===== src/rtl/counter_checker_sat_counter.sv =====
// Event counter that either saturates at all-ones or rolls over, selected by saturate.
module sat_counter #(
  parameter int DATA_W = 8
) (
  input  logic              clk,
  input  logic              rst_n,
  input  logic              clr,
  input  logic              inc,
  input  logic              saturate,
  output logic [DATA_W-1:0] count
);

  function automatic logic [DATA_W-1:0] next_count(input logic [DATA_W-1:0] cur,
                                                   input logic              sat);
    if (sat && (cur == '1)) return cur;
    return cur + 1'b1;
  endfunction

  always_ff @(posedge clk or negedge rst_n) begin
    if (!rst_n) begin
      count <= '0;
    end else if (clr) begin
      count <= '0;
    end else if (inc) begin
      count <= next_count(count, saturate);
    end
  end

endmodule


===== config.mk =====
export PLATFORM = asap7
export DESIGN_NAME = sat_counter
export DESIGN_NICKNAME = d
export VERILOG_FILES = /design/src/rtl/counter_checker_sat_counter.sv
export SDC_FILE = /design/constraint.sdc
export NUM_CORES = 1
export LEC_CHECK = 0
export ABC_AREA = 0
export ABC_CLOCK_PERIOD_IN_PS = 190
export BUFFER_PORTS_ARGS = -buffer_cell BUFx2_ASAP7_75t_R
export CORE_MARGIN = 1.2
export CORE_UTILIZATION = 40
export CORNER = BC
export CTS_BUF_LIST = BUFx4_ASAP7_75t_R
export DETAILED_ROUTE_END_ITERATION = 10
export GPL_TIMING_DRIVEN = 1
export PLACE_DENSITY_LB_ADDON = 0.25
export SYNTH_ARGS = -nofsm -noshare
export SYNTH_HDL_FRONTEND = slang
export SYNTH_SLANG_ARGS = --single-unit
export TNS_END_PERCENT = 10

===== constraint.sdc =====
# times in ps, capacitances in fF
create_clock -name clk -period 190 [get_ports clk]
set_input_delay 28.5 -clock clk [delete_from_list [all_inputs] [get_ports clk]]
set_output_delay 28.5 -clock clk [all_outputs]
set_load 2 [all_outputs]

===== asap7_excerpts/config.mk =====
# Excerpt of asap7/config.mk
# A value set with ?= is a default, which the design's own settings replace.
export DONT_USE_CELLS          = *x1p*_ASAP7* *xp*_ASAP7*
export DONT_USE_CELLS          += SDF* ICG*
export IO_PLACER_H             ?= M4
export IO_PLACER_V             ?= M5
export MIN_ROUTING_LAYER       ?= M2
export MIN_CLK_ROUTING_LAYER   ?= M4
export MAX_ROUTING_LAYER       ?= M7

===== asap7_excerpts/tech.lef =====
# Excerpt of asap7/lef/asap7_tech_1x_201209.lef
LAYER M1
  TYPE ROUTING ;
  DIRECTION VERTICAL ;
  PITCH 0.036 ;
  WIDTH 0.018 ;
END M1
LAYER M2
  TYPE ROUTING ;
  DIRECTION HORIZONTAL ;
  WIDTH 0.018 ;
  PITCH 0.045 0.036 ;
END M2
LAYER M3
  TYPE ROUTING ;
  DIRECTION VERTICAL ;
  PITCH 0.036 ;
  WIDTH 0.018 ;
END M3
LAYER M4
  TYPE ROUTING ;
  DIRECTION HORIZONTAL ;
  PITCH 0.048 ;
  WIDTH 0.024 ;
END M4
LAYER M5
  TYPE ROUTING ;
  DIRECTION VERTICAL ;
  PITCH 0.048 ;
  WIDTH 0.024 ;
END M5
LAYER M6
  TYPE ROUTING ;
  DIRECTION HORIZONTAL ;
  PITCH 0.064 ;
  WIDTH 0.032 ;
END M6
LAYER M7
  TYPE ROUTING ;
  DIRECTION VERTICAL ;
  PITCH 0.064 ;
  WIDTH 0.032 ;
  TYPE ROUTING ;
  DIRECTION VERTICAL ;
END M7
# Excerpt of asap7/lef/asap7sc7p5t_28_R_1x_220121a.lef
SITE asap7sc7p5t
  CLASS CORE ;
  SIZE 0.054 BY 0.270 ;
END asap7sc7p5t

===== asap7_excerpts/setRC.tcl =====
# Excerpt of asap7/setRC.tcl
# Resistance in kohm and capacitance in fF, per um of wire. Final timing uses extracted values instead.
set_layer_rc -layer M2 -resistance 4.62311E-02 -capacitance 1.84542E-01
set_layer_rc -layer M3 -resistance 3.63251E-02 -capacitance 1.53955E-01
set_layer_rc -layer M4 -resistance 2.03083E-02 -capacitance 1.89434E-01
set_layer_rc -layer M5 -resistance 1.93005E-02 -capacitance 1.71593E-01
set_layer_rc -layer M6 -resistance 1.18619E-02 -capacitance 1.76146E-01
set_layer_rc -layer M7 -resistance 1.25311E-02 -capacitance 1.47030E-01
set_wire_rc -signal -resistance 3.23151E-02 -capacitance 1.73323E-01
set_wire_rc -clock -resistance 5.13971E-02 -capacitance 1.44549E-01

===== asap7_excerpts/cells.lib =====
/* An excerpt, not the whole library; the values are those that the flow read. It holds, for a
   selection of cell families, the type with the most total area after synthesis of run 1. It also
   covers part of the worst setup path after layout of run 1. Some of that path's arcs have their
   delay table, with only the index points near the path's slews and loads. The other tables are
   samples, cut to their first index points. Units and nominal conditions, the same in each file,
   are given once. Other cells, attributes and tables are omitted. */
/* asap7/lib/NLDM/asap7sc7p5t_AO_RVT_FF_nldm_211120.lib.gz */
library (asap7sc7p5t_AO_RVT_FF_nldm_211120) {
  delay_model : table_lookup;
  capacitive_load_unit (1,ff);
  leakage_power_unit : "1pW";
  time_unit : "1ps";
  voltage_unit : "1V";
  nom_temperature : 0;
  nom_voltage : 0.77;
  operating_conditions (PVT_0P77V_0C) {
    process : 1;
    temperature : 0;
    voltage : 0.77;
  }
  cell (AO21x1_ASAP7_75t_R) {
    area : 0.08748;
    leakage_power () {
      value : 82.0151;
    }
    pin (Y) {
      direction : output;
      function : "(A1 * A2) + (B)";
    }
    pin (A1) {
      direction : input;
      capacitance : 0.620008;
    }
    pin (A2) {
      direction : input;
      capacitance : 0.634173;
    }
    pin (B) {
      direction : input;
      capacitance : 0.634463;
    }
  }
}
/* asap7/lib/NLDM/asap7sc7p5t_INVBUF_RVT_FF_nldm_220122.lib.gz */
library (asap7sc7p5t_INVBUF_RVT_FF_nldm_211120) {
  cell (INVx1_ASAP7_75t_R) {
    area : 0.04374;
    leakage_power () {
      value : 32.6162;
    }
    pin (Y) {
      direction : output;
      function : "!A";
    }
    pin (A) {
      direction : input;
      capacitance : 0.683716;
    }
  }
}
/* asap7/lib/NLDM/asap7sc7p5t_SIMPLE_RVT_FF_nldm_211120.lib.gz */
library (asap7sc7p5t_SIMPLE_RVT_FF_nldm_250407) {
  lu_table_template (delay_template_7x7) {
    variable_1 : input_net_transition;
    variable_2 : total_output_net_capacitance;
  }
  cell (AND3x1_ASAP7_75t_R) {
    area : 0.08748;
    pin (Y) {
      direction : output;
      function : "(A * B * C)";
      timing () {
        related_pin : "B";
        timing_sense : positive_unate;
        timing_type : combinational;
        cell_rise (delay_template_7x7) {
          index_1 ("20, 40");
          index_2 ("0.72, 1.44, 2.88");
          values ( \
            "19.5793, 22.1907, 26.653", \
            "22.2795, 24.9614, 29.5257" \
          );
        }
      }
    }
    pin (A) {
      direction : input;
      capacitance : 0.653322;
    }
    pin (B) {
      direction : input;
      capacitance : 0.612447;
    }
    pin (C) {
      direction : input;
      capacitance : 0.645417;
    }
  }
  cell (NAND3x1_ASAP7_75t_R) {
    area : 0.16038;
    pin (Y) {
      direction : output;
      function : "(!A) + (!B) + (!C)";
      timing () {
        related_pin : "B";
        timing_sense : negative_unate;
        timing_type : combinational;
        cell_rise (delay_template_7x7) {
          index_1 ("40, 80");
          index_2 ("0.72, 1.44, 2.88");
          values ( \
            "18.5257, 21.4435, 26.4983", \
            "25.4199, 29.159, 35.8244" \
          );
        }
      }
    }
    pin (A) {
      direction : input;
      capacitance : 1.42068;
    }
    pin (B) {
      direction : input;
      capacitance : 1.38196;
    }
    pin (C) {
      direction : input;
      capacitance : 1.33341;
    }
  }
  cell (OR3x1_ASAP7_75t_R) {
    area : 0.08748;
    pin (Y) {
      direction : output;
      function : "(A) + (B) + (C)";
      timing () {
        related_pin : "B";
        timing_sense : positive_unate;
        timing_type : combinational;
        cell_fall (delay_template_7x7) {
          index_1 ("20, 40");
          index_2 ("0.72, 1.44");
          values ( \
            "22.4748, 25.0305", \
            "25.9875, 28.6273" \
          );
        }
      }
    }
    pin (A) {
      direction : input;
      capacitance : 0.653695;
    }
    pin (B) {
      direction : input;
      capacitance : 0.613187;
    }
    pin (C) {
      direction : input;
      capacitance : 0.646268;
    }
  }
  cell (OR4x1_ASAP7_75t_R) {
    area : 0.10206;
    pin (Y) {
      direction : output;
      function : "(A) + (B) + (C) + (D)";
      timing () {
        related_pin : "D";
        timing_sense : positive_unate;
        timing_type : combinational;
        cell_fall (delay_template_7x7) {
          index_1 ("5, 10, 20");
          index_2 ("5.76, 11.52, 23.04");
          values ( \
            "40.9857, 55.1036, 82.0395", \
            "41.7729, 55.8902, 82.8226", \
            "43.2724, 57.4055, 84.3501" \
          );
        }
      }
    }
    pin (A) {
      direction : input;
      capacitance : 0.65693;
    }
    pin (B) {
      direction : input;
      capacitance : 0.613645;
    }
    pin (C) {
      direction : input;
      capacitance : 0.612334;
    }
    pin (D) {
      direction : input;
      capacitance : 0.630443;
    }
  }
}
/* asap7/lib/NLDM/asap7sc7p5t_SEQ_RVT_FF_nldm_220123.lib */
library (asap7sc7p5t_SEQ_RVT_FF_nldm_220123) {
  lu_table_template (delay_template_7x7) {
    variable_1 : input_net_transition;
    variable_2 : total_output_net_capacitance;
  }
  power_lut_template (passive_power_template_7x1) {
    variable_1 : input_transition_time;
  }
  cell (DFFASRHQNx1_ASAP7_75t_R) {
    area : 0.37908;
    leakage_power () {
      value : 190.671;
    }
    pin (QN) {
      direction : output;
      function : "IQN";
      timing () {
        related_pin : "CLK";
        timing_sense : non_unate;
        timing_type : rising_edge;
        cell_fall (delay_template_7x7) {
          index_1 ("5, 10, 20");
          index_2 ("0.72, 1.44, 2.88");
          values ( \
            "36.5224, 40.4407, 46.7566", \
            "38.0546, 41.9779, 48.2945", \
            "40.8568, 44.7739, 51.0991" \
          );
        }
      }
    }
    pin (CLK) {
      direction : input;
      capacitance : 0.503152;
      internal_power () {
        when : "(!D * !RESETN * !SETN * !QN)";
        rise_power (passive_power_template_7x1) {
          index_1 ("5, 10");
          values ( \
            "0.3345, 0.32966" \
          );
        }
      }
    }
    pin (D) {
      direction : input;
      capacitance : 0.623429;
    }
    pin (RESETN) {
      direction : input;
      capacitance : 0.802909;
    }
    pin (SETN) {
      direction : input;
      capacitance : 1.16446;
    }
    ff (IQN,IQNN) {
      clear : "!SETN";
      clocked_on : "CLK";
      next_state : "!D";
      preset : "!RESETN";
    }
  }
}

Use of the excerpt's cells after synthesis of run 1.
Cells by type: DFFASRHQNx1 (count 8, total area 3.033 µm²); INVx1 (count 11, total area 0.481 µm²); AO21x1 (count 5, total area 0.437 µm²); AND3x1 (count 4, total area 0.350 µm²); OR4x1 (count 2, total area 0.204 µm²); OR3x1 (count 2, total area 0.175 µm²); NAND3x1 (count 1, total area 0.160 µm²); types not in the excerpt (14) (count 18, total area 2.027 µm²); all cells (count 51, total area 6.867 µm²).

Slew, load and delay along the final worst setup path of run 1. With extracted wires. A load is pins plus wire; the timer also models wire resistance, so a delay can differ from the table's value at that load.

Path kind: reg2reg. Launch clock arrival: 34.1 ps.

Arcs: DFFASRHQNx1 (timing arc CLK to QN, edge in and out rise to fall, input wire delay 0.0 ps, input transition 9.2 ps, load 2.83 fF, arc delay 47.6 ps); OR3x1 (timing arc B to Y, edge in and out fall to fall, input wire delay 0.4 ps, input transition 27.0 ps, load 1.37 fF, arc delay 26.0 ps); OR4x1 (timing arc D to Y, edge in and out fall to fall, input wire delay 0.1 ps, input transition 12.1 ps, load 7.96 fF, arc delay 47.0 ps); NAND3x1 (timing arc B to Y, edge in and out fall to rise, input wire delay 0.9 ps, input transition 47.8 ps, load 1.35 fF, arc delay 22.5 ps); AND3x1 (timing arc B to Y, edge in and out rise to rise, input wire delay 0.1 ps, input transition 23.1 ps, load 0.69 fF, arc delay 19.9 ps).

Arrival: 198.6 ps. Data required time: 211.2 ps. Slack: 12.6 ps.

==> run summary, run 1 <==
The proportion of register bits with asynchronous set or reset after synthesis came out at 1.00. Traced cell by cell, the critical path runs through OR3x1 > OR4x1 > NAND3x1 > AND3x1. M2 is the most crowded layer.

The number of remaining DRC errors is 0. The register with the most flip-flops in the layout has 8 of them. In this run the critical register-to-register path is captured at count[4]$_DFFE_PN0P_. The fill cell total of the finished layout came out at 100. Counting tap cells, the placed design contains a total of a little under 100 instances. After synthesis the cells add up to slightly below 7 um2. The number of DRC markers in iteration 0 came out at 8. More flip-flops sit in one register than any other, and that register is count. The count of mapped cells out of synthesis came out at a little over 50.

Of the total power, the share spent switching nets is 0.284. The clock sink count is 8. Of the total power, registers draw 0.357.

Setup slack on the worst reg-to-reg path comes out at 13 ps. The diode insertion count for antenna repair is 0. The total grt overflow is 0. The number of nets in the layout came out at approximately 80. By count the netlist is led by INVx1 (11), DFFASRHQNx1 (8), AO21x1 (5). The flip-flop and latch count after synthesis is 8. The die outline area is roughly 43 um2. The delay of the slowest critical-path stage is 48 ps.

For this run, the number of Yosys warnings is 1. The worst-skew pair later-pin latency came out at ~35 ps. The CTS buffer count is 3. After detailed routing, the number of vias per cell comes to roughly 5.4. The maximum achievable frequency is about 5600 MHz. Summed over all layers, the routed wires come to approximately 140 um. STA puts the critical path data arrival time at just under 200 ps. After clock tree synthesis, the flow added hold-fix buffers numbering 1. The number of top-level design ports is 13. Power spread over the standard cell area amounts to about 12,000 nW/um2. Entering global routing, the biggest net connects 9 pins.

The die width came out at ~6.5 um. The part of the power in combinational logic is 0.120. The TritonCTS clock tree is built. The clock period minus final worst setup slack came out at 177 ps. The slew of the pin with the lowest slew margin is roughly 52 ps. The required time at the endpoint of the critical path came out at 211 ps. The floorplan has 14 rows. The cell internal power dissipation is about 0.000081 W. The hold violation count in the final report came out at 0. The setup TNS came out at 0 ps. Port buffering added 12 buffers.

The floorplan die height came out at around 6.5 um. Clock skew on the completed layout was measured at ~1.2 ps. Following the worst setup path forward leads to its endpoint at count[4]$_DFFE_PN0P_.

Setup violations remaining at the end of the flow were counted as 0. The analysis attributes to cell leakage a power of roughly 4.2 nW. The number of iterations in the first detailed-routing pass is 2. The maximum ir drop on the vdd rail is roughly 0.0035 V. The share of synthesized area in the top cell type comes to 0.442. In this run the worst setup path begins at count[3]$_DFFE_PN0P_.

The number of levels in the clock H-tree is 1. The routability-driven placement congestion ratio came out at 0.470. The placed instances occupy a cell area of between 8 and 9 um2. The number of vias in the routed layout is between 500 and 600. In this run the post-CTS setup repair buffer count came out at 0. The maximum count of clock buffers along a single path is 2.

The final instance area is 9.27 um2. STA classifies the critical path startpoint as a flip-flop. The share of synthesized area occupied by flip-flops and latches is 0.442.

The cell sitting at the root of the clock tree is a BUFx4. For this run, global-route usage on M3 was measured as 0.0785. The number of global-route vias before repair came out at around 510. The number of maximum-capacitance constraint violations came out at 0.

The run finished with clean final reports. The relative contribution of the clock network to total power came out at 0.524. Setup repair after global routing left no endpoint under its margin. In the global route stage, M2 resource usage came out at 0.0905. The worst-case headroom to the max-slew limit is 0.837. Among all cell types in the netlist, the one instantiated most often is INVx1. Excluding fillers, the count of instances in the completed layout stands at between 100 and 150. The count of cells resized by post-cts repair came out at 0.

The period utilization came out at 0.934. The number of antenna-violating nets in the routed design came out at 0. The layout cell share with drive strength beyond 1 came out at 0.307. The type of the tightest min-delay check is input pin to asynchronous set/reset pin. In the final layout, the registers with the most flip-flops are count (8). The slowest stage of the critical path belongs to the cell DFFASRHQNx1. The number of distinct library cell variants in the gate-level netlist after synthesis is 21. The max-slew violation total from the final report is 0.

The cell count along the critical path came out at 4. The dominant cell type by area after synthesis is DFFASRHQNx1. The core area is approximately 15 um2. The M4 track utilization from global routing came out at 0.0200. STA classifies the critical path endpoint as a flip-flop. In the synthesized netlist the dominant register cell turns out to be DFFASRHQNx1. By area the synthesized netlist is led by DFFASRHQNx1 (44%), INVx1 (7.0%), AO21x1 (6.4%), AND3x1 (5.1%), AOI211x1 (5.1%). The register clock-pin slew on the reported worst setup and hold paths came out at 10 ps. The routed wirelength normalized by instance count is 1.33 um. In this run the critical register-to-register path is launched from count[3]$_DFFE_PN0P_. The net switching component of the power came out at 0.0000321 W. The synthesis-to-finish area growth came out at 35.0%.

For this configuration, the core starts out at a cell density of 0.449. The worst setup path is of the flip-flop to flip-flop kind. The final hold slack came out at around 2.4 ps.

The cell count of the worst reg-to-reg path is 4. The half-perimeter wire length after detailed placement came out at around 100 um. The maximum fanout along the worst path is 8.

Together, buffers and inverters on the worst path number 0. The mean post-synth cell area is 0.135 um2. The first global-routing pass estimated between 200 and 250 um of wire.

Broken down by cell family, the worst path's largest delay share belongs to simple AND/OR/NAND/NOR gates. The overall fraction of global-route tracks in use came out at 0.0439.
placed cells by master, fill, tap and decap left out:
cell type and count:
NAND3x1 1, INVx1 11, OR4x2 1, OA211x2 2, AND4x1 1, OR3x1 2, OR4x1 2, DFFASRHQNx1 8
AND2x2 1, TIEHIx1 8, BUFx2 13, AOI211x1 2, NOR2x1 3, AOI21x1 1, NAND2x1 1, NOR3x1 1
OAI21x1 1, AND5x1 1, BUFx3 2, AND3x1 4, AO21x1 5, BUFx4 3, OR2x2 1
final cells by class:
type / count / area [um2] / share of cell area
timing repair buffer: 15 / 1.12 / 0.121
multi-input combinational: 30 / 3.16 / 0.341
inverter: 11 / 0.481 / 0.0519
tie: 8 / 0.350 / 0.0377
tap: 28 / 0.816 / 0.0881
sequential: 8 / 3.03 / 0.327
clock buffer: 3 / 0.306 / 0.0330
stage by stage:
stage,utilization,total power (W),setup WS [ps]
6_report,0.606,0.000113,12.6
5_1_grt,0.606,0.000118,6.32
4_1_cts,0.606,0.000114,12.0
3_5_place_dp,0.581,0.0000542,13.7
3_3_place_gp,0.581,0.0000542,16.6
2_1_floorplan,-,0.0000478,24.9
cell families after synthesis:
group,Yosys count,share of synthesized area
AOI/OAI and AO/OA,11,0.183
buffers and inverters,12,0.0913
DFF,8,0.442
other,1,0.00637
and+or+nand+nor,19,0.278
metal layers:
layer  routed length [um]  up-vias
M1                      -      214
M2                     55      289
M3                     62       41
M4                     12        9
M5                      6        0
M6                      0        0
M7                      0        -
power by group through the flow:
stage / clock (W) / sequential, W / combinational (W)
floorplan: 0 / 0.0000409 / 0.00000686
global placement: 0 / 0.0000412 / 0.0000130
detailed placement: 0 / 0.0000412 / 0.0000131
finish: 0.0000593 / 0.0000404 / 0.0000136
CTS: 0.0000602 / 0.0000404 / 0.0000135
global route: 0.0000626 / 0.0000405 / 0.0000146
how the worst min path moves through the flow:
stage | start | endpoint | slack, ps | depth (start not counted)
final | rst_n | count[5]$_DFFE_PN0P_ | 2 | 2
after global routing | rst_n | count[5]$_DFFE_PN0P_ | 3 | 2
after CTS | rst_n | count[5]$_DFFE_PN0P_ | 3 | 2
after detailed placement | rst_n | count[5]$_DFFE_PN0P_ | 34 | 1
after global placement | rst_n | count[5]$_DFFE_PN0P_ | 34 | 1
after floorplan | rst_n | count[0]$_DFFE_PN0P_ | 12 | 0
Note: power is estimated with default switching activity, not from simulation.
==> run 2: changes to the inputs <==
--- a/config.mk
+++ b/config.mk
@@ -6,7 +6,7 @@
 export NUM_CORES = 1
 export LEC_CHECK = 0
 export ABC_AREA = 0
-export ABC_CLOCK_PERIOD_IN_PS = 190
+export ABC_CLOCK_PERIOD_IN_PS = 210
 export BUFFER_PORTS_ARGS = -buffer_cell BUFx2_ASAP7_75t_R
 export CORE_MARGIN = 1.2
 export CORE_UTILIZATION = 40
@@ -14,7 +14,7 @@
 export CTS_BUF_LIST = BUFx4_ASAP7_75t_R
 export DETAILED_ROUTE_END_ITERATION = 10
 export GPL_TIMING_DRIVEN = 1
-export PLACE_DENSITY_LB_ADDON = 0.25
+export PLACE_DENSITY = 0.67
 export SYNTH_ARGS = -nofsm -noshare
 export SYNTH_HDL_FRONTEND = slang
 export SYNTH_SLANG_ARGS = --single-unit
==> constraint.sdc (replaced) <==
# times in ps, capacitances in fF
create_clock -name clk -period 210 [get_ports clk]
set_input_delay 31.5 -clock clk [delete_from_list [all_inputs] [get_ports clk]]
set_output_delay 31.5 -clock clk [all_outputs]
set_load 2 [all_outputs]
==> run summary, run 2 (synthesis results as in run 1) <==
The die outline area is 42.8 um2 (unchanged). The top cell types in the final layout, fill and taps aside, are BUFx2 (13), INVx1 (11), DFFASRHQNx1 (8), TIEHIx1 (8), AO21x1 (5). Leaving out fill and tap cells, the most frequent cell in the layout is BUFx2. The data arrival time at the worst-slack endpoint came out at 202 ps (+4 ps). The routed wirelength normalized by instance count came out at 1.24 um (-7.0%). The floorplan die height came out at 6.54 um (unchanged).

The required time at the endpoint of the critical path came out at 232 ps (+20 ps). The register clock-pin slew on the reported worst setup and hold paths came out at 9 ps (about the same). TritonCTS built the clock tree. The layout cell share with drive strength beyond 1 came out at 0.288 (-0.0190). The number of top-level design ports came out at 13 (unchanged). The number of levels in the clock H-tree is 1 (unchanged). The maximum fanout along the worst path came out at 8 (unchanged).

The count of final setup violators is 0 (unchanged). The largest registers in the layout are count (8). The count of cells resized by post-cts repair came out at 0 (unchanged). The final setup skew is 0.809 ps (-0.343 ps). The worst-case register-to-register setup slack came out at 29 ps (+17 ps).

The clock sink count came out at 8 (unchanged). The cell type of the slowest stage on the worst timing path is DFFASRHQNx1. The worst-case headroom to the max-slew limit came out at 0.833 (-0.00337). The delay of the slowest critical-path stage is 49 ps (+2 ps). The overall power after layout came out at 0.000102 W (-9.8%). The maximum achievable frequency was 5530 MHz (-1.9%). The number of remaining DRC errors is 0 (unchanged). The overall fraction of global-route tracks in use is 0.0415 (-0.00242). The max-slew violation total from the final report is 0 (unchanged). The least setup slack across all paths after layout is 29.2 ps (+16.6 ps). The number of antenna-violating nets in the routed design came out at 0 (unchanged).

STA classifies the critical path endpoint as a flip-flop. The number of iterations in the first detailed-routing pass is 2 (unchanged). Setup repair after global routing left no endpoint under its margin. The core area was 15.3 um2 (unchanged).

The worst setup path is launched from a flip-flop. The flip-flop count of the largest register, all copies and words added came out at 8 (unchanged). The number of port buffers came out at 12 (unchanged). The die width was 6.54 um (unchanged). The startpoint identified for the worst register-to-register timing path is count[5]$_DFFE_PN0P_.

The routability-driven placement congestion ratio is 0.498 (+6.0%). The setup TNS is 0 ps (unchanged). The post-placement setup slack was 30.9 ps (+17.2 ps). The root buffer cell chosen for the clock tree is BUFx4. The slew of the pin with the lowest slew margin came out at 53.3 ps (+1.08 ps). The largest net degree at the start of global routing is 9 (unchanged).

The effective utilization at floorplan is 0.449 (unchanged). The number of placement rows is 14 (unchanged). The buffering stage count on the worst path with inverters included is 0 (unchanged). The worst-skew pair later-pin latency was 34 ps (about the same).

The critical path in this run is classified as flip-flop to flip-flop. The maximum ir drop on the vdd rail is 0.00259 V (-26%). The number of DRC markers in iteration 0 came out at 13 (+5). The register containing the most flip-flops in the final layout is count. The number of vias in the routed layout came to 532 (-3.8%). The wire length of the first global-routing pass came out at 212 um (-4.1%).

The static power due to leakage is 3.88 nW (-7.5%). The flow ran to the end, and the final reports show no timing, DRC or antenna violations. The setup fix buffers added after clock tree synthesis is 0 (unchanged). The type of the tightest min-delay check is input pin to asynchronous set/reset pin. The number of nets in the layout is 80 (-2.4%). The number of maximum-capacitance constraint violations came to 0 (unchanged). The number of global-route vias before repair is 522 (+1.6%). The hold violation count in the final report came out at 0 (unchanged). The CTS buffer count came out at 3 (unchanged). The period utilization is 0.861 (-0.0728). The hold buffer count at CTS came out at 1 (unchanged). The power density relative to cell area is 11,200 nW/um2 (-8.0%). The total grt overflow came out at 0 (unchanged). The diode insertion count for antenna repair is 0 (unchanged).

The total wire length is 125 um (-8.8%). The half-perimeter wire length after detailed placement is 98.1 um (-4.9%). The startpoint of the most critical setup path is count[5]$_DFFE_PN0P_. The synthesis-to-finish area growth came out at 32.5%.

The maximum count of clock buffers along a single path is 2 (unchanged). The average vias per placed instance came out at 5.27 (-1.9%). Walking the worst path, the cells encountered are OR3x1 > OR4x1 > NAND3x1 > AND3x1. Among cell families on the critical path, the largest total delay comes from simple AND/OR/NAND/NOR gates. The clock period minus final worst setup slack is 181 ps (+3.38 ps).
run 2: power by group:
| part | switching [W] | total [W] | leakage (nW) | internal, W |
|---|---|---|---|---|
| clock network | 0.0000195 | 0.0000535 | 0.228 | 0.0000340 |
| registers | 0.00000192 | 0.0000366 | 0.812 | 0.0000346 |
| logic | 0.00000737 | 0.0000121 | 2.84 | 0.00000473 |
run 2: area by class of cell:
| class | count | area (um2) |
|---|---|---|
| Fill cell | 100 | 6.21 |
| Sequential cell | 8 | 3.03 |
| Timing Repair Buffer | 13 | 0.948 |
| Tap cell | 28 | 0.816 |
| Tie cell | 8 | 0.350 |
| Inverter | 11 | 0.481 |
| Clock buffer | 3 | 0.306 |
| Multi-Input combinational cell | 30 | 3.16 |
run 2: per-stage QoR:
stage | std cells | util | instance area [um2] | hold WS (ps)
2_1_floorplan | 58 | - | 7.17 | 14.6
3_3_place_gp | 97 | 0.570 | 8.72 | 36.5
3_5_place_dp | 97 | 0.570 | 8.72 | 36.6
4_1_cts | 101 | 0.594 | 9.10 | 5.34
5_1_grt | 101 | 0.594 | 9.10 | 6.20
6_report | 101 | 0.594 | 9.10 | 5.58
run 2: metal layers:
metal	wire, um	share of wire	GRT usage	vias to the layer above
M6	0	0	0	0
M7	0	0	0	-
M2	52	0.42	0.0844	276
M3	53	0.42	0.0679	31
M5	10	0.080	0.0369	0
M1	-	-	-	210
M4	8	0.064	0.0180	15
run 2: worst paths after layout:
path | cells past startpoint | end
max | 4 | count[4]$_DFFE_PN0P_
min in group clk | 2 | count[6]$_DFFE_PN0P_
max reg2reg | 4 | count[4]$_DFFE_PN0P_
min | 2 | count[5]$_DFFE_PN0P_
max in group asynchronous | 2 | count[1]$_DFFE_PN0P_
min reg2reg | 1 | count[0]$_DFFE_PN0P_
